The PDK used here is ASAP7 with modified .lib files: the timing, capacitance and power values were changed, while the .lef, .gds and wire RC files are unchanged. All results below are for the modified .lib, and differ from what the original PDK gives.

### config.mk
export PLATFORM = asap7
export DESIGN_NAME = call_stack_flat
export DESIGN_NICKNAME = d
export VERILOG_FILES = /design/src/rtl/call_stack_if.sv /design/src/rtl/call_stack.sv /design/src/flat_wrapper.sv
export SDC_FILE = /design/constraint.sdc
export NUM_CORES = 1
export LEC_CHECK = 0
export ABC_AREA = 1
export BC_NLDM_LIB_FILES = /design/modified/asap7sc7p5t_AO_RVT_FF_nldm_211120.lib /design/modified/asap7sc7p5t_INVBUF_RVT_FF_nldm_220122.lib /design/modified/asap7sc7p5t_OA_RVT_FF_nldm_211120.lib /design/modified/asap7sc7p5t_SIMPLE_RVT_FF_nldm_211120.lib /design/modified/asap7sc7p5t_SEQ_RVT_FF_nldm_220123.lib
export BUFFER_PORTS_ARGS = -buffer_cell BUFx2_ASAP7_75t_R
export CORE_MARGIN = 0.5
export CORE_UTILIZATION = 35
export CORNER = BC
export DETAILED_ROUTE_END_ITERATION = 10
export PLACE_DENSITY = 0.5
export SLEW_MARGIN = 10
export SYNTH_ARGS = -nofsm -noshare
export SYNTH_HDL_FRONTEND = slang
export SYNTH_SLANG_ARGS = --single-unit
### constraint.sdc
# times in ps, capacitances in fF
create_clock -name clk -period 397 [get_ports clk]
set_clock_uncertainty 20 [all_clocks]
set_input_delay 59.55 -clock clk [delete_from_list [all_inputs] [get_ports clk]]
set_output_delay 59.55 -clock clk [all_outputs]
set_load 1 [all_outputs]
### src/rtl/call_stack_if.sv
// Push/pop subroutine interface between control_module (master) and the
// return-address stack (slave).
//   push, pop      : request a store / removal of the top entry this cycle
//   push_addr      : return address to store on push
//   clr_err        : clears the sticky overflow/underflow flags
//   top_addr       : current top entry, 0 when empty
//   level          : number of valid entries
//   empty, full    : level == 0 / level == DEPTH
//   overflow       : sticky, push attempted while full
//   underflow      : sticky, pop attempted while empty
interface call_stack_if #(
    parameter int ADDR_WIDTH = 8,
    parameter int DEPTH      = 8,
    parameter int PTR_WIDTH  = $clog2(DEPTH + 1)
);
    logic                  push;
    logic                  pop;
    logic [ADDR_WIDTH-1:0] push_addr;
    logic                  clr_err;
    logic [ADDR_WIDTH-1:0] top_addr;
    logic [PTR_WIDTH-1:0]  level;
    logic                  empty;
    logic                  full;
    logic                  overflow;
    logic                  underflow;

    modport master (
        output push, pop, push_addr, clr_err,
        input  top_addr, level, empty, full, overflow, underflow
    );

    modport slave (
        input  push, pop, push_addr, clr_err,
        output top_addr, level, empty, full, overflow, underflow
    );
endinterface

### src/rtl/call_stack.sv
// Return-address stack responding to control_module's push/pop interface.
// CALL pushes a return address; RET samples top_addr in the same cycle it
// pops (zero-latency read). Reports full/empty and sticky error flags.
// Ports:
//   clk  : system clock, all state changes on the rising edge
//   rst  : synchronous active-high reset (clears sp and error flags)
//   bus  : call_stack_if slave modport (see interface header)
module call_stack #(
    parameter int ADDR_WIDTH = 8,
    parameter int DEPTH      = 8
) (
    input  logic         clk,
    input  logic         rst,
    call_stack_if.slave  bus
);
    localparam int PTR_WIDTH = $clog2(DEPTH + 1);
    localparam int IDX_WIDTH = $clog2(DEPTH);

    logic [ADDR_WIDTH-1:0] mem [DEPTH];
    logic [PTR_WIDTH-1:0]  sp;           // first free slot == level
    logic                  overflow;
    logic                  underflow;

    logic                  empty;
    logic                  full;
    logic                  replace;
    logic                  do_push;
    logic                  do_pop;
    logic                  ovf_set;
    logic                  unf_set;
    logic [IDX_WIDTH-1:0]  top_idx;
    logic [IDX_WIDTH-1:0]  wr_idx;

    assign empty   = (sp == '0);
    assign full    = (sp == PTR_WIDTH'(DEPTH));

    // push&pop on a non-empty stack overwrites the top in place, even when
    // full. On an empty stack it degrades to a plain push (plus underflow).
    assign replace = bus.push && bus.pop && !empty;
    assign do_push = bus.push && !replace && !full;
    assign do_pop  = bus.pop && !bus.push && !empty;
    assign ovf_set = bus.push && !bus.pop && full;
    assign unf_set = bus.pop && empty;

    // Indices are only used when in range: top_idx when !empty, wr_idx for
    // a push when !full or a replace when !empty.
    assign top_idx = IDX_WIDTH'(sp - PTR_WIDTH'(1));
    assign wr_idx  = replace ? top_idx : IDX_WIDTH'(sp);

    always_ff @(posedge clk) begin
        if (rst) begin
            sp        <= '0;
            overflow  <= 1'b0;
            underflow <= 1'b0;
        end else begin
            if (do_push) begin
                sp <= sp + PTR_WIDTH'(1);
            end else if (do_pop) begin
                sp <= sp - PTR_WIDTH'(1);
            end
            // A new error in the same cycle as clr_err keeps the flag set.
            overflow  <= ovf_set || (overflow  && !bus.clr_err);
            underflow <= unf_set || (underflow && !bus.clr_err);
        end
    end

    // Storage is not reset; entries below sp are always written before read.
    always_ff @(posedge clk) begin
        if (!rst && (do_push || replace)) begin
            mem[wr_idx] <= bus.push_addr;
        end
    end

    assign bus.top_addr  = empty ? '0 : mem[top_idx];
    assign bus.level     = sp;
    assign bus.empty     = empty;
    assign bus.full      = full;
    assign bus.overflow  = overflow;
    assign bus.underflow = underflow;
endmodule
### src/flat_wrapper.sv
// flat-port wrapper written by rule: the top's interface ports become plain ports
module call_stack_flat 
#(
    parameter int ADDR_WIDTH = 8,
    parameter int DEPTH      = 8
)
  (clk, rst, bus_push, bus_pop, bus_push_addr, bus_clr_err, bus_top_addr, bus_level, bus_empty, bus_full, bus_overflow, bus_underflow);
  call_stack_if #(.ADDR_WIDTH(ADDR_WIDTH), .DEPTH(DEPTH)) bus_i ();
  input  logic clk;
  input  logic rst;
  input wire logic [$bits(bus_i.push)-1:0] bus_push;
  input wire logic [$bits(bus_i.pop)-1:0] bus_pop;
  input wire logic [$bits(bus_i.push_addr)-1:0] bus_push_addr;
  input wire logic [$bits(bus_i.clr_err)-1:0] bus_clr_err;
  output wire logic [$bits(bus_i.top_addr)-1:0] bus_top_addr;
  output wire logic [$bits(bus_i.level)-1:0] bus_level;
  output wire logic [$bits(bus_i.empty)-1:0] bus_empty;
  output wire logic [$bits(bus_i.full)-1:0] bus_full;
  output wire logic [$bits(bus_i.overflow)-1:0] bus_overflow;
  output wire logic [$bits(bus_i.underflow)-1:0] bus_underflow;
  assign bus_i.push = bus_push;
  assign bus_i.pop = bus_pop;
  assign bus_i.push_addr = bus_push_addr;
  assign bus_i.clr_err = bus_clr_err;
  assign bus_top_addr = bus_i.top_addr;
  assign bus_level = bus_i.level;
  assign bus_empty = bus_i.empty;
  assign bus_full = bus_i.full;
  assign bus_overflow = bus_i.overflow;
  assign bus_underflow = bus_i.underflow;
  call_stack #(.ADDR_WIDTH(ADDR_WIDTH), .DEPTH(DEPTH)) u_core (.clk(clk), .rst(rst), .bus(bus_i));
endmodule
### asap7_excerpts/config.mk
# From asap7/config.mk (excerpt)
# The design's config.mk overrides what is set with ?=.
export DONT_USE_CELLS          = *x1p*_ASAP7* *xp*_ASAP7*
export DONT_USE_CELLS          += SDF* ICG*
export PLACE_DENSITY ?= 0.60
export MIN_ROUTING_LAYER       ?= M2
export MIN_CLK_ROUTING_LAYER   ?= M4
export MAX_ROUTING_LAYER       ?= M7
### asap7_excerpts/tech.lef
# From asap7/lef/asap7_tech_1x_201209.lef (excerpt)
LAYER M2
  TYPE ROUTING ;
  DIRECTION HORIZONTAL ;
  WIDTH 0.018 ;
  PITCH 0.045 0.036 ;
END M2
LAYER M3
  TYPE ROUTING ;
  DIRECTION VERTICAL ;
  PITCH 0.036 ;
  WIDTH 0.018 ;
END M3
LAYER M4
  TYPE ROUTING ;
  DIRECTION HORIZONTAL ;
  PITCH 0.048 ;
  WIDTH 0.024 ;
END M4
LAYER M5
  TYPE ROUTING ;
  DIRECTION VERTICAL ;
  PITCH 0.048 ;
  WIDTH 0.024 ;
END M5
LAYER M6
  TYPE ROUTING ;
  DIRECTION HORIZONTAL ;
  PITCH 0.064 ;
  WIDTH 0.032 ;
END M6
LAYER M7
  TYPE ROUTING ;
  DIRECTION VERTICAL ;
  PITCH 0.064 ;
  WIDTH 0.032 ;
  TYPE ROUTING ;
  DIRECTION VERTICAL ;
END M7
# From asap7/lef/asap7sc7p5t_28_R_1x_220121a.lef (excerpt)
SITE asap7sc7p5t
  CLASS CORE ;
  SIZE 0.054 BY 0.270 ;
END asap7sc7p5t
### asap7_excerpts/setRC.tcl
# From asap7/setRC.tcl (excerpt)
# kohm/um and fF/um, for estimates until the routed wires are extracted.
set_layer_rc -layer M2 -resistance 4.62311E-02 -capacitance 1.84542E-01
set_layer_rc -layer M3 -resistance 3.63251E-02 -capacitance 1.53955E-01
set_layer_rc -layer M4 -resistance 2.03083E-02 -capacitance 1.89434E-01
set_layer_rc -layer M5 -resistance 1.93005E-02 -capacitance 1.71593E-01
set_layer_rc -layer M6 -resistance 1.18619E-02 -capacitance 1.76146E-01
set_layer_rc -layer M7 -resistance 1.25311E-02 -capacitance 1.47030E-01
set_wire_rc -signal -resistance 3.23151E-02 -capacitance 1.73323E-01
set_wire_rc -clock -resistance 5.13971E-02 -capacitance 1.44549E-01
### asap7_excerpts/modified/cells.lib
/* modified .lib: these are not the original PDK's values */
/* Excerpt of the modified library that the flow read. It holds, for a selection of cell families,
   the type with the most total area after synthesis of run 1. Some cells of the worst setup path
   after layout of run 1 are included. Some of that path's arcs have their delay table, with only
   the index points near the path's slews and loads. Further tables are examples, with their first
   few index points only. Units and nominal conditions, the same in each file, are given once.
   Everything else is left out. */
/* /design/modified/asap7sc7p5t_AO_RVT_FF_nldm_211120.lib (modified) */
library (asap7sc7p5t_AO_RVT_FF_nldm_211120) {
  delay_model : table_lookup;
  capacitive_load_unit (1,ff);
  leakage_power_unit : "1pW";
  time_unit : "1ps";
  voltage_unit : "1V";
  input_threshold_pct_fall : 50;
  input_threshold_pct_rise : 50;
  nom_voltage : 0.77;
  output_threshold_pct_fall : 50;
  output_threshold_pct_rise : 50;
  slew_lower_threshold_pct_fall : 10;
  slew_lower_threshold_pct_rise : 10;
  slew_upper_threshold_pct_fall : 90;
  slew_upper_threshold_pct_rise : 90;
  lu_table_template (delay_template_7x7_x1) {
    variable_1 : input_net_transition;
    variable_2 : total_output_net_capacitance;
  }
  power_lut_template (power_template_7x7_x1) {
    variable_1 : input_transition_time;
    variable_2 : total_output_net_capacitance;
  }
  cell (AOI21x1_ASAP7_75t_R) {
    area : 0.11664;
    leakage_power () {
      value : 89.6798;
    }
    pin (Y) {
      direction : output;
      function : "(!A1 * !B) + (!A2 * !B)";
      timing () {
        related_pin : "A2";
        timing_sense : negative_unate;
        timing_type : combinational;
        cell_fall (delay_template_7x7_x1) {
          index_1 ("5, 10");
          index_2 ("0.36, 0.72");
          values ( \
            "4.17704, 4.77417", \
            "4.81143, 5.47401" \
          );
        }
      }
      internal_power () {
        related_pin : "B";
        when : "(!A1 * !A2)";
        rise_power (power_template_7x7_x1) {
          index_1 ("5, 10, 20");
          index_2 ("0.36, 0.72, 1.44");
          values ( \
            "0.22736, 0.230707, 0.234186", \
            "0.223534, 0.225391, 0.228667", \
            "0.226505, 0.22717, 0.228362" \
          );
        }
      }
    }
    pin (A1) {
      direction : input;
      capacitance : 1.14061;
    }
    pin (A2) {
      direction : input;
      capacitance : 1.00259;
    }
    pin (B) {
      direction : input;
      capacitance : 1.14229;
    }
  }
}
/* /design/modified/asap7sc7p5t_INVBUF_RVT_FF_nldm_220122.lib (modified) */
library (asap7sc7p5t_INVBUF_RVT_FF_nldm_211120) {
  lu_table_template (delay_template_7x7_x1) {
    variable_1 : input_net_transition;
    variable_2 : total_output_net_capacitance;
  }
  cell (BUFx12f_ASAP7_75t_R) {
    area : 0.26244;
    leakage_power () {
      value : 542.734;
    }
    pin (Y) {
      direction : output;
      function : "A";
    }
    pin (A) {
      direction : input;
      capacitance : 2.36759;
    }
  }
  cell (BUFx2_ASAP7_75t_R) {
    area : 0.0729;
    pin (Y) {
      direction : output;
      function : "A";
      timing () {
        related_pin : "A";
        timing_sense : positive_unate;
        timing_type : combinational;
        cell_fall (delay_template_7x7_x1) {
          index_1 ("10, 20");
          index_2 ("1.44, 2.88");
          values ( \
            "14.131, 16.2104", \
            "17.0691, 19.1566" \
          );
        }
      }
    }
    pin (A) {
      direction : input;
      capacitance : 0.525108;
    }
  }
  cell (INVx1_ASAP7_75t_R) {
    area : 0.04374;
    leakage_power () {
      value : 64.9062;
    }
    pin (Y) {
      direction : output;
      function : "!A";
      timing () {
        related_pin : "A";
        timing_sense : negative_unate;
        timing_type : combinational;
        cell_rise (delay_template_7x7_x1) {
          index_1 ("5, 10, 20, 40");
          index_2 ("0.72, 1.44, 2.88, 5.76, 11.52, 23.04, 46.08");
          values ( \
            "3.65512, 5.04493, 7.76641, 13.1341, 23.8638, 45.305, 88.0805", \
            "4.69528, 6.22841, 8.93762, 14.3333, 25.0413, 46.4207, 89.2591", \
            "6.1673, 8.20377, 11.4128, 16.8113, 27.4853, 48.8148, 91.6305", \
            "8.22365, 10.9242, 15.2229, 21.7321, 32.5753, 53.99, 96.5671" \
          );
        }
      }
    }
    pin (A) {
      direction : input;
      capacitance : 0.683716;
    }
  }
}
/* /design/modified/asap7sc7p5t_OA_RVT_FF_nldm_211120.lib (modified) */
library (asap7sc7p5t_OA_RVT_FF_nldm_211120) {
  lu_table_template (delay_template_7x7_x1) {
    variable_1 : input_net_transition;
    variable_2 : total_output_net_capacitance;
  }
  cell (OA21x2_ASAP7_75t_R) {
    area : 0.10206;
    leakage_power () {
      value : 185.877;
    }
    pin (Y) {
      direction : output;
      function : "(A1 * B) + (A2 * B)";
      timing () {
        related_pin : "A1";
        timing_sense : positive_unate;
        timing_type : combinational;
        cell_rise (delay_template_7x7_x1) {
          index_1 ("5, 10");
          index_2 ("1.44, 2.88");
          values ( \
            "16.7269, 19.4333", \
            "18.2899, 20.9969" \
          );
        }
      }
    }
    pin (A1) {
      direction : input;
      capacitance : 0.587439;
    }
    pin (A2) {
      direction : input;
      capacitance : 0.616065;
    }
    pin (B) {
      direction : input;
      capacitance : 0.604505;
    }
  }
}
/* /design/modified/asap7sc7p5t_SIMPLE_RVT_FF_nldm_211120.lib (modified) */
library (asap7sc7p5t_SIMPLE_RVT_FF_nldm_250407) {
  lu_table_template (delay_template_7x7) {
    variable_1 : input_net_transition;
    variable_2 : total_output_net_capacitance;
  }
  power_lut_template (power_template_7x7) {
    variable_1 : input_transition_time;
    variable_2 : total_output_net_capacitance;
  }
  cell (AND3x1_ASAP7_75t_R) {
    area : 0.08748;
    cell_leakage_power : 68.3512;
    leakage_power () {
      value : 68.3512;
    }
    pin (Y) {
      direction : output;
      function : "(A * B * C)";
      timing () {
        related_pin : "A";
        timing_sense : positive_unate;
        timing_type : combinational;
        cell_rise (delay_template_7x7) {
          index_1 ("5, 10, 20");
          index_2 ("0.72, 1.44");
          values ( \
            "10.262, 11.9299", \
            "11.0801, 12.7387", \
            "12.7018, 14.3691" \
          );
        }
      }
    }
    pin (A) {
      direction : input;
      capacitance : 0.607589;
    }
    pin (B) {
      direction : input;
      capacitance : 0.569576;
    }
    pin (C) {
      direction : input;
      capacitance : 0.600238;
    }
  }
  cell (NAND2x1_ASAP7_75t_R) {
    area : 0.08748;
    pin (Y) {
      direction : output;
      function : "(!A) + (!B)";
      timing () {
        related_pin : "B";
        timing_sense : negative_unate;
        timing_type : combinational;
        cell_rise (delay_template_7x7) {
          index_1 ("20, 40, 80");
          index_2 ("5.76, 11.52, 23.04");
          values ( \
            "18.0132, 29.0156, 50.8362", \
            "22.9583, 34.0221, 55.8804", \
            "30.7538, 43.9695, 66.0497" \
          );
        }
      }
    }
    pin (A) {
      direction : input;
      capacitance : 1.2732;
    }
    pin (B) {
      direction : input;
      capacitance : 1.27505;
    }
  }
  cell (NAND3x1_ASAP7_75t_R) {
    area : 0.16038;
    cell_leakage_power : 240.159;
    leakage_power () {
      value : 240.159;
    }
    pin (Y) {
      direction : output;
      function : "(!A) + (!B) + (!C)";
      internal_power () {
        related_pin : "C";
        rise_power (power_template_7x7) {
          index_1 ("5, 10");
          index_2 ("0.72, 1.44");
          values ( \
            "0.92375, 0.925528", \
            "0.909074, 0.910731" \
          );
        }
      }
    }
    pin (A) {
      direction : input;
      capacitance : 1.6764;
    }
    pin (B) {
      direction : input;
      capacitance : 1.63071;
    }
    pin (C) {
      direction : input;
      capacitance : 1.57342;
    }
  }
  cell (NOR2x1_ASAP7_75t_R) {
    area : 0.08748;
    cell_leakage_power : 49.084;
    leakage_power () {
      value : 49.084;
    }
    pin (Y) {
      direction : output;
      function : "(!A * !B)";
      timing () {
        related_pin : "A";
        timing_sense : negative_unate;
        timing_type : combinational;
        cell_fall (delay_template_7x7) {
          index_1 ("40, 80, 160");
          index_2 ("0.72, 1.44, 2.88");
          values ( \
            "16.7725, 20.4099, 26.4344", \
            "21.8549, 26.5278, 34.4817", \
            "28.8435, 34.8814, 45.1952" \
          );
        }
      }
    }
    pin (A) {
      direction : input;
      capacitance : 0.969602;
    }
    pin (B) {
      direction : input;
      capacitance : 0.982729;
    }
  }
  cell (OR4x1_ASAP7_75t_R) {
    area : 0.10206;
    cell_leakage_power : 88.0942;
    leakage_power () {
      value : 88.0942;
    }
    pin (Y) {
      direction : output;
      function : "(A) + (B) + (C) + (D)";
      timing () {
        related_pin : "A";
        timing_sense : positive_unate;
        timing_type : combinational;
        cell_rise (delay_template_7x7) {
          index_1 ("5, 10, 20");
          index_2 ("0.72, 1.44, 2.88");
          values ( \
            "10.4719, 12.634, 16.689", \
            "11.9681, 14.1329, 18.1997", \
            "14.0306, 16.2386, 20.34" \
          );
        }
      }
    }
    pin (A) {
      direction : input;
      capacitance : 0.702915;
    }
    pin (B) {
      direction : input;
      capacitance : 0.6566;
    }
    pin (C) {
      direction : input;
      capacitance : 0.655197;
    }
    pin (D) {
      direction : input;
      capacitance : 0.674574;
    }
  }
  cell (XOR2x2_ASAP7_75t_R) {
    area : 0.16038;
    cell_leakage_power : 282.319;
    leakage_power () {
      value : 282.319;
    }
    pin (Y) {
      direction : output;
      function : "(A * !B) + (!A * B)";
      timing () {
        related_pin : "A";
        timing_sense : non_unate;
        timing_type : combinational;
        cell_rise (delay_template_7x7) {
          index_1 ("5, 10, 20");
          index_2 ("1.44, 2.88");
          values ( \
            "16.899, 18.7903", \
            "17.9725, 19.8668", \
            "19.8394, 21.7353" \
          );
        }
      }
    }
    pin (A) {
      direction : input;
      capacitance : 0.896243;
    }
    pin (B) {
      direction : input;
      capacitance : 0.973566;
    }
  }
}
/* /design/modified/asap7sc7p5t_SEQ_RVT_FF_nldm_220123.lib (modified) */
library (asap7sc7p5t_SEQ_RVT_FF_nldm_220123) {
  lu_table_template (delay_template_7x7) {
    variable_1 : input_net_transition;
    variable_2 : total_output_net_capacitance;
  }
  power_lut_template (passive_power_template_7x1) {
    variable_1 : input_transition_time;
  }
  cell (DFFHQNx1_ASAP7_75t_R) {
    area : 0.2916;
    leakage_power () {
      value : 259.201;
    }
    pin (QN) {
      direction : output;
      function : "IQN";
      timing () {
        related_pin : "CLK";
        timing_sense : non_unate;
        timing_type : rising_edge;
        cell_fall (delay_template_7x7) {
          index_1 ("5, 10, 20, 40");
          index_2 ("2.88, 5.76, 11.52");
          values ( \
            "28.2645, 34.2893, 44.3381", \
            "29.3046, 35.3287, 45.3675", \
            "31.1473, 37.1734, 47.2328", \
            "33.8129, 39.8388, 49.8911" \
          );
        }
      }
    }
    pin (CLK) {
      direction : input;
      capacitance : 0.589871;
      internal_power () {
        when : "(!D * !QN)";
        fall_power (passive_power_template_7x1) {
          index_1 ("5, 10");
          values ( \
            "0.737237, 0.731286" \
          );
        }
      }
    }
    pin (D) {
      direction : input;
      capacitance : 0.702125;
    }
    ff (IQN,IQNN) {
      clocked_on : "CLK";
      next_state : "!D";
    }
  }
}
The following results are with the modified .lib, not the original.
The excerpt's cells in the synthesized netlist of run 1 --
Instances and area:
- DFFHQNx1 | number 70, area of all instances 20.412 µm²
- NAND3x1 | number 65, area of all instances 10.425 µm²
- AOI21x1 | number 81, area of all instances 9.448 µm²
- NAND2x1 | number 69, area of all instances 6.036 µm²
- BUFx12f | number 22, area of all instances 5.774 µm²
- INVx1 | number 98, area of all instances 4.287 µm²
- AND3x1 | number 14, area of all instances 1.225 µm²
- XOR2x2 | number 6, area of all instances 0.962 µm²
- NOR2x1 | number 10, area of all instances 0.875 µm²
- OA21x2 | number 8, area of all instances 0.816 µm²
- BUFx2 | number 8, area of all instances 0.583 µm²
- OR4x1 | number 3, area of all instances 0.306 µm²
- types not in the excerpt (18) | number 83, area of all instances 10.541 µm²
- all cells | number 537, area of all instances 71.690 µm²

Slew, load and delay along the final worst setup path of run 1 --
Extracted parasitics: loads include the wires, and delays are computed at the effective capacitance, not at the whole load.
Launch: path type register to output, clock arrival at the launching flip-flop 43.7 ps
Arcs:
- DFFHQNx1 | arc CLK -> QN, edge in and out rise -> fall, input wire delay 0.0 ps, input transition 17.7 ps, fanout 6, load capacitance 7.19 fF, arc delay 39.0 ps, output arrival 82.7 ps
- INVx1 | arc A -> Y, edge in and out fall -> rise, input wire delay 0.5 ps, input transition 31.9 ps, fanout 20, load capacitance 24.21 fF, arc delay 51.6 ps, output arrival 134.8 ps
- NAND2x2 | arc B -> Y, edge in and out rise -> fall, input wire delay 2.2 ps, input transition 110.9 ps, fanout 9, load capacitance 9.93 fF, arc delay 22.7 ps, output arrival 159.7 ps
- NAND2x1 | arc B -> Y, edge in and out fall -> rise, input wire delay 0.5 ps, input transition 35.6 ps, fanout 7, load capacitance 8.35 fF, arc delay 25.9 ps, output arrival 186.1 ps
- NOR2x1 | arc A -> Y, edge in and out rise -> fall, input wire delay 2.4 ps, input transition 44.3 ps, fanout 1, load capacitance 0.77 fF, arc delay 17.6 ps, output arrival 206.1 ps
- INVx1 | arc A -> Y, edge in and out fall -> rise, input wire delay 0.0 ps, input transition 18.6 ps, fanout 1, load capacitance 1.31 fF, arc delay 7.5 ps, output arrival 213.6 ps
- AOI21x1 | arc A2 -> Y, edge in and out rise -> fall, input wire delay 0.1 ps, input transition 9.2 ps, fanout 1, load capacitance 0.70 fF, arc delay 5.3 ps, output arrival 219.1 ps
- INVx1 | arc A -> Y, edge in and out fall -> rise, input wire delay 0.0 ps, input transition 7.8 ps, fanout 1, load capacitance 1.15 fF, arc delay 5.1 ps, output arrival 224.2 ps
- AOI22x1 | arc A1 -> Y, edge in and out rise -> fall, input wire delay 0.1 ps, input transition 6.6 ps, fanout 1, load capacitance 1.24 fF, arc delay 5.8 ps, output arrival 230.1 ps
- BUFx2 | arc A -> Y, edge in and out fall -> fall, input wire delay 0.2 ps, input transition 14.0 ps, fanout 1, load capacitance 1.15 fF, arc delay 14.9 ps, output arrival 245.2 ps
At the end point: data arrival time 245.3 ps, required time 317.4 ps, slack 72.2 ps

The following results are with the modified .lib, not the original.
==> out/results.md, run 1 <==
| Item | Value |
|---|---|
| Type of the tightest min-delay check | in -> reg |
| Synth warnings | 1 |
| Cell with the largest stage delay on the worst path | INVx1 |
| Inserted Clock Buffers | 9 |
| Net switching power figure | 0.610 mW |
| Die area | 234 um^2 |
| Cells traversed along the worst timing path | INVx1 -> NAND2x2 -> NAND2x1 -> NOR2x1 -> INVx1 -> AOI21x1 -> INVx1 -> AOI22x1 -> BUFx2 |
| Post-cts repair resize count | 0 |
| Post-synthesis share of cell area spent on and, or, nand and nor gates | 0.298 |
| Vertical die dimension | 15.3 um |
| Core occupancy in the finished layout | 0.353 |
| Top Ports | 29 |
| Summed area of non-filler cells in the final layout | 70.6 um^2 |
| Cell count after synthesis | 537 |
| Cts hold-fix bufs | 0 |
| Share of total power in sequential cells | 0.434 |
| Library cell occupying the most area in the post-synthesis netlist | DFFHQNx1 |
| NumNets Final | 543 |
| Cell type group with the largest total delay on the critical path | buffers and inverters |
| IR drop worst, VDD | 4.24 mV |
| Arrival time worst endpoint | 245 ps |
| Clock tree sinks | 70 |
| Number of cells on the critical path | 9 |
| Number of fill cells in the layout | 955 |
| Number of buffers on the longest clock path | 2 |
| Critical R2R Capture | u_core.mem[1][6] |
| TritonCTS clock tree | built |
| Number of levels in the clock H-tree | 3 |
| Cell area after technology mapping | 71.7 um^2 |
| Ys flop type | DFFHQNx1 |
| Worst setup slack after placement | 113 ps |
| Area after detailed placement | 68.6 um^2 |
| Antenna cell count | 0 |
| Post-synth top cells | INVx1 (98), AOI21x1 (81), DFFHQNx1 (70) |
| Cell internal power dissipation | 0.816 mW |
| Standard-cell rows | 52 |
| Depth of the worst hold-timing path | 2 |
| Combinational family with the most area after synthesis | simple AND/OR/NAND/NOR gates |
| Clock Tree Root | BUFx4 |
| Synth Register Bits | 70 |
| Final weighted congestion in routability-driven placement | 0.550 |
| Standard cell core area | 200 um^2 |
| DR iter-0 viols | 39 |
| Cell with the most instances after synthesis | INVx1 |
| Number of max-cap violations | 0 |
| Wire length of the first global-routing pass | 2.07 mm |
| Critical path start-end classification | reg -> out |
| Total via count after detailed routing | 4100 |
| Share of layout cells above drive strength 1 | 0.166 |
| Timing-limited maximum frequency | 3.08 GHz |
| GRT Resource Usage Total | 0.0731 |
| Total wire length after detailed routing | 1.34 mm |
| Clock-pin slew on the worst setup and hold paths | 18 ps |
| Post-synthesis to final-layout area growth | -1.53% |
| Final critical-path share of the clock period | 0.818 |
| Setup TNS after final layout | 0 ps |
| Worst-path maximum fanout | 20 |
| Worst min-delay path startpoint | rst |
| Proportion of power drawn by combinational gates | 0.403 |
| Depth of the worst register-to-register path | 7 |
| Sequential element share of the synthesized area | 0.285 |
| Share of power burned in the clock network | 0.163 |
| Routed vias/inst | 6.42 |
| Post-route minimum period | 325 ps |
| Fraction of the mapped netlist area in adder cells | 0 |
| Leading cell types by total area after synthesis | DFFHQNx1 (28%), NAND3x1 (15%), AOI21x1 (13%) |
| Cell type with the highest occurrence count on the critical path | INVx1 |
| Syn_nets | 550 |
| End point of the most critical hold path | u_core.bus.level[3] |
| Buf/Inv on CP | 4 |
| Residual DRC count | 0 |
| Slew headroom | 0.537 |
| Mean instance size in the synthesized netlist | 0.134 um^2 |
| GRT Residual Overflow | 0 |
| Xor and xnor area share after synthesis | 0.0134 |
| Measured slew at the worst slew-check pin | 148 ps |
| Number of optimization iterations in the first detailed-route pass | 4 |
| Setup bufs post-CTS | 0 |
| Die width | 15.3 um |
| Setup-failing EPs final | 0 |
| Status | finished clean |
| Clk Latency, worst-skew pair | 44 ps |
| PortBufs | 28 |
| Power density over cell area | 20200 nW/um^2 |
| Half-perimeter wire length after detailed placement | 921 um |
| Count of placed standard cells in the final layout, fillers left out | 639 |
| Peak per-stage delay on the critical path | 52 ps |
| Crit end category | output port |
| Switching share of power | 0.428 |
| Initial Utilization | 0.358 |
| Final Total Pwr | 1.43 mW |
| Post-detailed-route wirelength per cell | 2.10 um |
| Reg-to-reg slack, setup | 103 ps |
| Synthesized-area fraction occupied by ao, oa, aoi and oai cells | 0.218 |
| Worst-case setup margin in the final layout | 72.2 ps |
| Startpoint class of the critical path | flip-flop |
| Top cell type's share of synthesized area | 0.285 |
| Number of different library cells in the post-synthesis netlist | 30 |
| Cell Count Post-Placement | 623 |
| Post-synthesis async set-or-reset flop share | 0 |
| Leak pwr | 67.7 nW |
| Number of global-route vias before repair | 3797 |
| Pin count of the biggest net entering global routing | 58 |
| Unrepaired setup endpoints after global routing | false |
| Count of endpoints failing hold in the final timing report | 0 |
| Slew Limit Fails | 0 |
| Hold slack final | 8.60 ps |
| Final ANT Viol Nets | 0 |
| Worst endpoint required time | 317 ps |
| Origin of the critical flop-to-flop path | u_core.bus.level[0] |
## flip-flops by register name, summed over array words and instances (netlist names)
| signal | flops |
|---|---|
| u_core.bus.overflow | 1 |
| u_core.bus.underflow | 1 |
| u_core.bus.level | 4 |
| u_core.mem | 64 |
## worst max path at each step
stage | from | end | slack [ps]
floorplan | u_core.bus.level[0] | bus_top_addr[2] | 177
global placement | bus_push | u_core.mem[2][1] | 116
detailed placement | bus_push | u_core.mem[2][1] | 113
CTS | u_core.bus.level[1] | bus_top_addr[1] | 70
global route | u_core.bus.level[1] | bus_top_addr[1] | 58
finish | u_core.bus.level[1] | bus_top_addr[1] | 72
## cells in the final DEF, fill, tap and decap left out, types with 10 or more instances in the layout
cell type,n
INVx1,98
AOI21x1,81
DFFHQNx1,70
NAND2x1,69
NAND3x1,65
BUFx2,28
AOI22x1,19
AND3x1,14
AND2x2,13
NOR2x1,10
## cells by family after synthesis
group,after synthesis
flip-flops,70
AND/OR/NAND/NOR,184
buffers and inverters,151
XOR/XNOR,6
AO/OA/AOI/OAI,126
## routing by layer
layer	track usage	wire length, um	vias to the layer above
M2	0.174	606	2278
M1	-	-	1700
M3	0.145	649	106
M4	0.0219	66	16
M6	0	0	0
M5	0.0142	19	0
M7	0	0	-
## power groups by stage
stage	clock [mW]	combinational (mW)	sequential [mW]
after floorplan	0	0.588	0.615
after global placement	0	0.574	0.632
after detailed placement	0	0.580	0.633
after CTS	0.236	0.582	0.621
after global routing	0.243	0.614	0.628
final	0.232	0.575	0.619
## layout make-up
type                       count  area, um^2  area share
multi-input combinational    316        38.0       0.538
sequential                    70        20.4       0.289
inverter                     102        4.52      0.0640
tap                          104        3.03      0.0430
timing repair buffer          31        2.71      0.0384
clock buffer                  14        1.82      0.0258
clock inverter                 2       0.146     0.00207
No activity file was read; power rests on OpenSTA's default activity.
==> run 2, diff against run 1 <==
--- a/config.mk
+++ b/config.mk
@@ -5,14 +5,14 @@
 export SDC_FILE = /design/constraint.sdc
 export NUM_CORES = 1
 export LEC_CHECK = 0
-export ABC_AREA = 1
+export ABC_AREA = 0
 export BC_NLDM_LIB_FILES = /design/modified/asap7sc7p5t_AO_RVT_FF_nldm_211120.lib /design/modified/asap7sc7p5t_INVBUF_RVT_FF_nldm_220122.lib /design/modified/asap7sc7p5t_OA_RVT_FF_nldm_211120.lib /design/modified/asap7sc7p5t_SIMPLE_RVT_FF_nldm_211120.lib /design/modified/asap7sc7p5t_SEQ_RVT_FF_nldm_220123.lib
 export BUFFER_PORTS_ARGS = -buffer_cell BUFx2_ASAP7_75t_R
 export CORE_MARGIN = 0.5
 export CORE_UTILIZATION = 35
 export CORNER = BC
 export DETAILED_ROUTE_END_ITERATION = 10
-export PLACE_DENSITY = 0.5
+export PLACE_DENSITY = 0.52
 export SLEW_MARGIN = 10
 export SYNTH_ARGS = -nofsm -noshare
 export SYNTH_HDL_FRONTEND = slang
==> constraint.sdc (replaced) <==
# times in ps, capacitances in fF
create_clock -name clk -period 280 [get_ports clk]
set_clock_uncertainty 20 [all_clocks]
set_input_delay 42 -clock clk [delete_from_list [all_inputs] [get_ports clk]]
set_output_delay 42 -clock clk [all_outputs]
set_load 1 [all_outputs]
The following results are with the modified .lib, not the original.
==> run 2 against run 1 <==
Net effect:
- area after synthesis decreased by 25%
- die area decreased by 23%
- core utilization is 4.0 points higher
- first-iteration DRC count rose by 64%
- synthesized cell count is 20% lower
- sequential cell count unchanged
- final cell count down 14%
- register-to-register slack lost 51 ps
- setup slack worse by 61 ps
- highest routed layer unchanged
- sequential power rose by 8.2%
==> out/results.md, run 2 <==
| Item | Value | vs previous |
|---|---|---|
| Number of different library cells in the post-synthesis netlist | 35 | +17% |
| Residual DRC count | 0 | unchanged |
| Syn_nets | 442 | -20% |
| Die area | 180 um^2 | -23% |
| Leak pwr | 54.2 nW | -20% |
| Setup bufs post-CTS | 0 | unchanged |
| Number of buffers on the longest clock path | 2 | unchanged |
| Synth warnings | 1 | unchanged |
| Area used by sequential logic in the layout | 20.4 um^2 | unchanged |
| Library cell occupying the most area in the post-synthesis netlist | DFFHQNx1 |  |
| Peak per-stage delay on the critical path | 42 ps | -9 ps |
| Final critical-path share of the clock period | 0.962 |  |
| Combinational family with the most area after synthesis | compound AO/OA/AOI/OAI gates |  |
| Fraction of the mapped netlist area in adder cells | 0 | unchanged |
| IR drop worst, VDD | 4.40 mV | +3.8% |
| Antenna cell count | 0 | unchanged |
| Leading cell types by total area after synthesis | DFFHQNx1 (38%), AO21x1 (10%), OA21x2 (7.0%) |  |
| Critical path start-end classification | reg -> out |  |
| Status | finished clean |  |
| Arrival time worst endpoint | 207 ps | -38 ps |
| Power density over cell area | 24300 nW/um^2 | +20% |
| Crit end category | output port |  |
| Sequential element share of the synthesized area | 0.379 | +0.0945 |
| Clk Latency, worst-skew pair | 45 ps | about the same |
| NumNets Final | 465 | -14% |
| Final Total Pwr | 1.43 mW | about the same |
| Measured slew at the worst slew-check pin | 81.5 ps | -66.7 ps |
| Worst endpoint required time | 218 ps | -99 ps |
| Pin count of the biggest net entering global routing | 33 | -43% |
| Number of optimization iterations in the first detailed-route pass | 3 | -1 |
| Most common cell after layout, fill and taps aside | DFFHQNx1 |  |
| Total wire length after detailed routing | 1.20 mm | -11% |
| Standard-cell rows | 45 | -13% |
| Reg with most FFs | u_core.mem |  |
| Post-route minimum period | 269 ps |  |
| Top cell type's share of synthesized area | 0.379 | +0.0945 |
| GRT Resource Usage Total | 0.0855 | +0.0124 |
| Number of max-cap violations | 0 | unchanged |
| Setup TNS after final layout | 0 ps | unchanged |
| Mean instance size in the synthesized netlist | 0.125 um^2 | -6.0% |
| Clock tree sinks | 70 | unchanged |
| Highest-count cells in the layout ignoring fill and taps | DFFHQNx1 (70), AO21x1 (62), INVx1 (40) |  |
| Worst-path maximum fanout | 13 | -35% |
| Final weighted congestion in routability-driven placement | 0.547 | -0.51% |
| Post-synthesis async set-or-reset flop share | 0 | unchanged |
| Number of flip-flops in the largest register | 64 | unchanged |
| Post-synth top cells | DFFHQNx1 (70), AO21x1 (62), INVx1 (40) |  |
| Number of global-route vias before repair | 3465 | -8.7% |
| Cell with the largest stage delay on the worst path | DFFHQNx1 |  |
| Routed vias/inst | 7.08 | +10% |
| Setup-failing EPs final | 0 | unchanged |
| Cell area after technology mapping | 53.8 um^2 | -25% |
| Half-perimeter wire length after detailed placement | 840 um | -8.8% |
| Count of endpoints failing hold in the final timing report | 0 | unchanged |
| Unrepaired setup endpoints after global routing | false |  |
| Xor and xnor area share after synthesis | 0.00894 | -0.00448 |
| Share of layout cells above drive strength 1 | 0.344 | +0.177 |
| Cell count after synthesis | 429 | -20% |
| Post-synthesis to final-layout area growth | 9.13% |  |
| Type of the tightest min-delay check | in -> reg |  |
| Post-synthesis share of cell area spent on and, or, nand and nor gates | 0.214 | -0.0835 |
| Cells traversed along the worst timing path | INVx1 -> NAND2x2 -> OAI22x1 -> OA211x2 -> AO21x1 -> BUFx2 |  |
| Clock Tree Root | BUFx4 |  |
| Slew headroom | 0.745 | +0.208 |
| Die width | 13.4 um | -12% |
| Multi-input logic area | 27.7 um^2 | -27% |
| Total via count after detailed routing | 3873 | -5.5% |
| TritonCTS clock tree | built |  |
| Wire length of the first global-routing pass | 1.87 mm | -9.8% |
| GRT Residual Overflow | 0 | unchanged |
| DR iter-0 viols | 64 | +64% |
| Slew Limit Fails | 0 | unchanged |
| Number of fill cells in the layout | 762 | -20% |
| PortBufs | 28 | unchanged |
| Post-detailed-route wirelength per cell | 2.19 um | +4.4% |
| Ys flop type | DFFHQNx1 |  |
| Final ANT Viol Nets | 0 | unchanged |
| Timing-limited maximum frequency | 3.71 GHz |  |
| Clock-pin slew on the worst setup and hold paths | 18 ps | about the same |
| Initial Utilization | 0.360 | +0.00167 |
| Standard cell core area | 150 um^2 | -25% |
| Cell with the most instances after synthesis | DFFHQNx1 |  |
| Startpoint class of the critical path | flip-flop |  |
| Synthesized-area fraction occupied by ao, oa, aoi and oai cells | 0.291 | +0.0727 |
| Vertical die dimension | 13.4 um | -12% |
| Inserted Clock Buffers | 9 | unchanged |
| Synth Register Bits | 70 | unchanged |
| Number of levels in the clock H-tree | 3 | unchanged |
| Top Ports | 29 | unchanged |
-- run 2: layout make-up --
type | count | share of cell area
Sequential cell | 70 | 0.347
Tap cell | 90 | 0.0447
Clock buffer | 13 | 0.0305
Timing Repair Buffer | 51 | 0.0675
Inverter | 43 | 0.0330
Clock inverter | 3 | 0.00472
Multi-Input combinational cell | 277 | 0.472
-- run 2: final timing paths --
check                 startpoint                    to  slack [ps]  cells past startpoint
max reg2reg  u_core.bus.level[1]      u_core.mem[3][6]          52                      7
max          u_core.bus.level[1]       bus_top_addr[1]          11                      6
min                      bus_pop  u_core.bus.underflow           6                      3
min reg2reg     u_core.mem[7][3]      u_core.mem[7][3]          11                      2
-- run 2: layer usage --
metal | global-route usage | vias up | wire (um)
M1 | - | 1514 | -
M2 | 0.220 | 2161 | 562
M3 | 0.150 | 176 | 533
M4 | 0.0308 | 22 | 86
M5 | 0.0184 | 0 | 16
M6 | 0 | 0 | 0
M7 | 0 | - | 0
-- run 2: power breakdown --
part           internal, mW  switching, mW  leakage, nW
Clock                 0.180          0.159         2.02
Sequential            0.583         0.0875         18.6
Combinational         0.204          0.212         33.6
-- run 2: worst max-delay path: cells and delay by family, from the launching register on --
kind | cells | cell delay (ps)
buffers and inverters | 2 | 41
and+or+nand+nor | 1 | 24
AOI/OAI and AO/OA | 3 | 51
DFF | 1 | 42
-- run 2: logic make-up (layout without fill, tap and decap cells) --
| kind of cell | after synthesis | in the layout |
|---|---|---|
| compound gates | 148 | 148 |
| xor+xnor | 3 | 3 |
| buf+inv | 82 | 110 |
| flops | 70 | 70 |
| simple gates | 126 | 126 |
-- run 2: stage by stage --
step           setup slack, ps  std cells  utilization  hold WS [ps]  instance area (um^2)
6_report                  10.7        547        0.393          6.28                  58.7
5_1_grt                   1.03        547        0.393          4.59                  58.7
4_1_cts                   9.40        547        0.393          5.62                  58.7
3_5_place_dp              47.4        521        0.374          11.0                  55.9
3_3_place_gp              51.1        521        0.374          10.9                  55.9
2_1_floorplan             71.2        429            -          10.2                  53.8
-- run 2: timing repair --
| item | 4_1_cts | 5_1_grt |
|---|---|---|
| hold buffers | 10 | 0 |
| endpoints found under the setup margin | 5 | 0 |
| resized for setup | 1 | 0 |
| endpoints found under the hold margin | 15 | 0 |
==> run 3, diff against run 2 <==
--- a/config.mk
+++ b/config.mk
@@ -8,11 +8,12 @@
 export ABC_AREA = 0
 export BC_NLDM_LIB_FILES = /design/modified/asap7sc7p5t_AO_RVT_FF_nldm_211120.lib /design/modified/asap7sc7p5t_INVBUF_RVT_FF_nldm_220122.lib /design/modified/asap7sc7p5t_OA_RVT_FF_nldm_211120.lib /design/modified/asap7sc7p5t_SIMPLE_RVT_FF_nldm_211120.lib /design/modified/asap7sc7p5t_SEQ_RVT_FF_nldm_220123.lib
 export BUFFER_PORTS_ARGS = -buffer_cell BUFx2_ASAP7_75t_R
-export CORE_MARGIN = 0.5
 export CORE_UTILIZATION = 35
 export CORNER = BC
 export DETAILED_ROUTE_END_ITERATION = 10
 export PLACE_DENSITY = 0.52
+export REMOVE_ABC_BUFFERS = 1
+export SETUP_SLACK_MARGIN = 10.0
 export SLEW_MARGIN = 10
 export SYNTH_ARGS = -nofsm -noshare
 export SYNTH_HDL_FRONTEND = slang
The following results are with the modified .lib, not the original.
==> run 3 against run 2 <==
Net effect:
- clock power is 16% higher
- non-clock buffer count is 1 lower
- sequential share of layout area is 0.17 points lower
- setup slack gained 9.9 ps
- total power increased by 3.9%
- wire length about the same
- design area up 0.65%
- sequential cell count unchanged
- largest cell class unchanged
- highest routed layer unchanged
==> out/results.md, run 3 (synthesized netlist as in run 2, its figures left out) <==
| Item | Value | vs previous |
|---|---|---|
| Status | finished clean |  |
| Standard-cell rows | 45 | unchanged |
| Residual DRC count | 0 | unchanged |
| Clock Tree Root | BUFx4 |  |
| Setup-failing EPs final | 0 | unchanged |
| Top Ports | 29 | unchanged |
| Setup TNS after final layout | 0 ps | unchanged |
| Worst setup slack after placement | 41.5 ps | -5.82 ps |
| Unrepaired setup endpoints after global routing | false |  |
| Clk Latency, worst-skew pair | 44 ps | about the same |
| TritonCTS clock tree | built |  |
| Number of levels in the clock H-tree | 3 | unchanged |
| Cell with the largest stage delay on the worst path | DFFHQNx2 |  |
| Arrival time worst endpoint | 197 ps | -10 ps |
| Clock tree sinks | 70 | unchanged |
| Antenna cell count | 0 | unchanged |
| Highest-count cells in the layout ignoring fill and taps | DFFHQNx1 (68), AO21x1 (62), INVx1 (39) |  |
| Worst-case setup margin in the final layout | 20.5 ps | +9.86 ps |
| Share of layout cells above drive strength 1 | 0.349 | +0.00514 |
| Hold slack final | 7.68 ps | +1.41 ps |
| Leak pwr | 54.6 nW | +0.77% |
| Total wire length after detailed routing | 1.20 mm | about the same |
| Power density over cell area | 25100 nW/um^2 | +3.2% |
| Count of endpoints failing hold in the final timing report | 0 | unchanged |
| GRT Resource Usage Total | 0.0721 | -0.0135 |
| Proportion of power drawn by combinational gates | 0.280 | -0.012 |
| Most common cell after layout, fill and taps aside | DFFHQNx1 |  |
| Wire length of the first global-routing pass | 1.86 mm | -0.27% |
| Number of global-route vias before repair | 3369 | -2.8% |
| Final critical-path share of the clock period | 0.927 | -0.0352 |
| Die width | 14.4 um | +7.5% |
| Count of placed standard cells in the final layout, fillers left out | 546 | -0.18% |
| Number of optimization iterations in the first detailed-route pass | 3 | unchanged |
| Share of total power in sequential cells | 0.454 | -0.016 |
| Die area | 207 um^2 | +15% |
| Number of flip-flops in the largest register | 64 | unchanged |
| Switching share of power | 0.309 | -0.0122 |
| Number of max-cap violations | 0 | unchanged |
| Standard cell core area | 150 um^2 | +0.44% |
| Inserted Clock Buffers | 9 | unchanged |
| Slew Limit Fails | 0 | unchanged |
| Routed vias/inst | 6.98 | -1.5% |
| IR drop worst, VDD | 4.66 mV | +5.9% |
| Slew headroom | 0.739 | -0.00685 |
| DR iter-0 viols | 125 | +95% |
| Worst endpoint required time | 218 ps | about the same |
| Measured slew at the worst slew-check pin | 83.6 ps | +2.19 ps |
| Post-detailed-route wirelength per cell | 2.20 um | +0.27% |
| Worst-path maximum fanout | 13 | unchanged |
| Cells traversed along the worst timing path | BUFx3 -> OR3x1 -> OA211x2 -> AOI211x1 -> BUFx2 |  |
| Final weighted congestion in routability-driven placement | 0.533 | -2.5% |
| Type of the tightest min-delay check | in -> reg |  |
| NumNets Final | 464 | -0.22% |
| Cell internal power dissipation | 1.02 mW | +5.8% |
| Crit end category | output port |  |
| Clock-pin slew on the worst setup and hold paths | 18 ps | about the same |
| Final Total Pwr | 1.48 mW | +3.9% |
| Number of buffers on the longest clock path | 2 | unchanged |
| Summed area of non-filler cells in the final layout | 59.1 um^2 | +0.65% |
| Critical path start-end classification | reg -> out |  |
| GRT Residual Overflow | 0 | unchanged |
| Total via count after detailed routing | 3809 | -1.7% |
| Cell Count Post-Placement | 520 | -0.19% |
| Reg with most FFs | u_core.mem |  |
| Vertical die dimension | 14.4 um | +7.5% |
| PortBufs | 28 | unchanged |
| Startpoint class of the critical path | flip-flop |  |
| Net switching power figure | 0.458 mW | about the same |
| Area after detailed placement | 55.7 um^2 | -0.26% |
| Initial Utilization | 0.358 | -0.00157 |
| Pin count of the biggest net entering global routing | 21 | -36% |
| Timing-limited maximum frequency | 3.85 GHz | +3.8% |
| Final ANT Viol Nets | 0 | unchanged |
| Core occupancy in the finished layout | 0.393 | +0.000808 |
| Half-perimeter wire length after detailed placement | 844 um | +0.48% |
| Post-synthesis to final-layout area growth | 9.83% |  |
| Peak per-stage delay on the critical path | 45 ps | +3 ps |
| Share of power burned in the clock network | 0.267 | +0.029 |
| Post-route minimum period | 259 ps | -9.86 ps |
run 3: cell types whose count changed in the layout (fill, tap and decap cells not counted), moves of 2 or more:
cell      delta
DFFHQNx1     -2
DFFHQNx2     +2
BUFx16f      +2
BUFx6f       -2
run 3: worst max-delay path: cells and delay by family, from the launching register on:
kind,cells,cell delay [ps]
buf+inv,2,42
flops,1,45
simple gates,1,23
compound gates,2,37
run 3: area by class of cell:
cell class	count	area, um^2
Sequential cell	70	20.4
Multi-Input combinational cell	277	27.8
Inverter	43	1.95
Fill cell	770	91.1
Clock inverter	2	0.175
Timing Repair Buffer	50	3.85
Tap cell	90	2.62
Clock buffer	14	2.29
run 3: path summary, 6_finish.rpt:
| kind | slack [ps] | cells past startpoint | end | start |
|---|---|---|---|---|
| setup reg to reg | 48 | 6 | u_core.mem[6][6] | u_core.bus.level[1] |
| hold / removal | 8 | 3 | u_core.bus.underflow | bus_pop |
| hold reg to reg | 11 | 2 | u_core.mem[5][5] | u_core.mem[5][5] |
| setup / recovery | 21 | 5 | bus_top_addr[2] | u_core.bus.level[0] |
run 3: power by group through the flow:
stage          Sequential [mW]  Clock [mW]  Combinational, mW
2_1_floorplan            0.688           0              0.314
3_3_place_gp             0.686           0              0.410
6_report                 0.672       0.395              0.414
3_5_place_dp             0.686           0              0.409
5_1_grt                  0.678       0.411              0.437
4_1_cts                  0.672       0.400              0.415
run 3: repair_timing:
action                                  CTS  global route
pin swaps                                 0             0
hold endpoints to repair                 19             0
endpoints found under the setup margin    8             4
gates resized for setup                   3             3
setup buffers                             0             0
hold buffers                             10             0
run 3: per-layer routing:
layer  part of all wire  global-route usage  routed length [um]
M2                 0.46               0.180                 554
M3                 0.44               0.128                 528
M4                0.064              0.0152                  77
M5                0.032              0.0290                  38
M6                    0                   0                   0
M7                    0                   0                   0
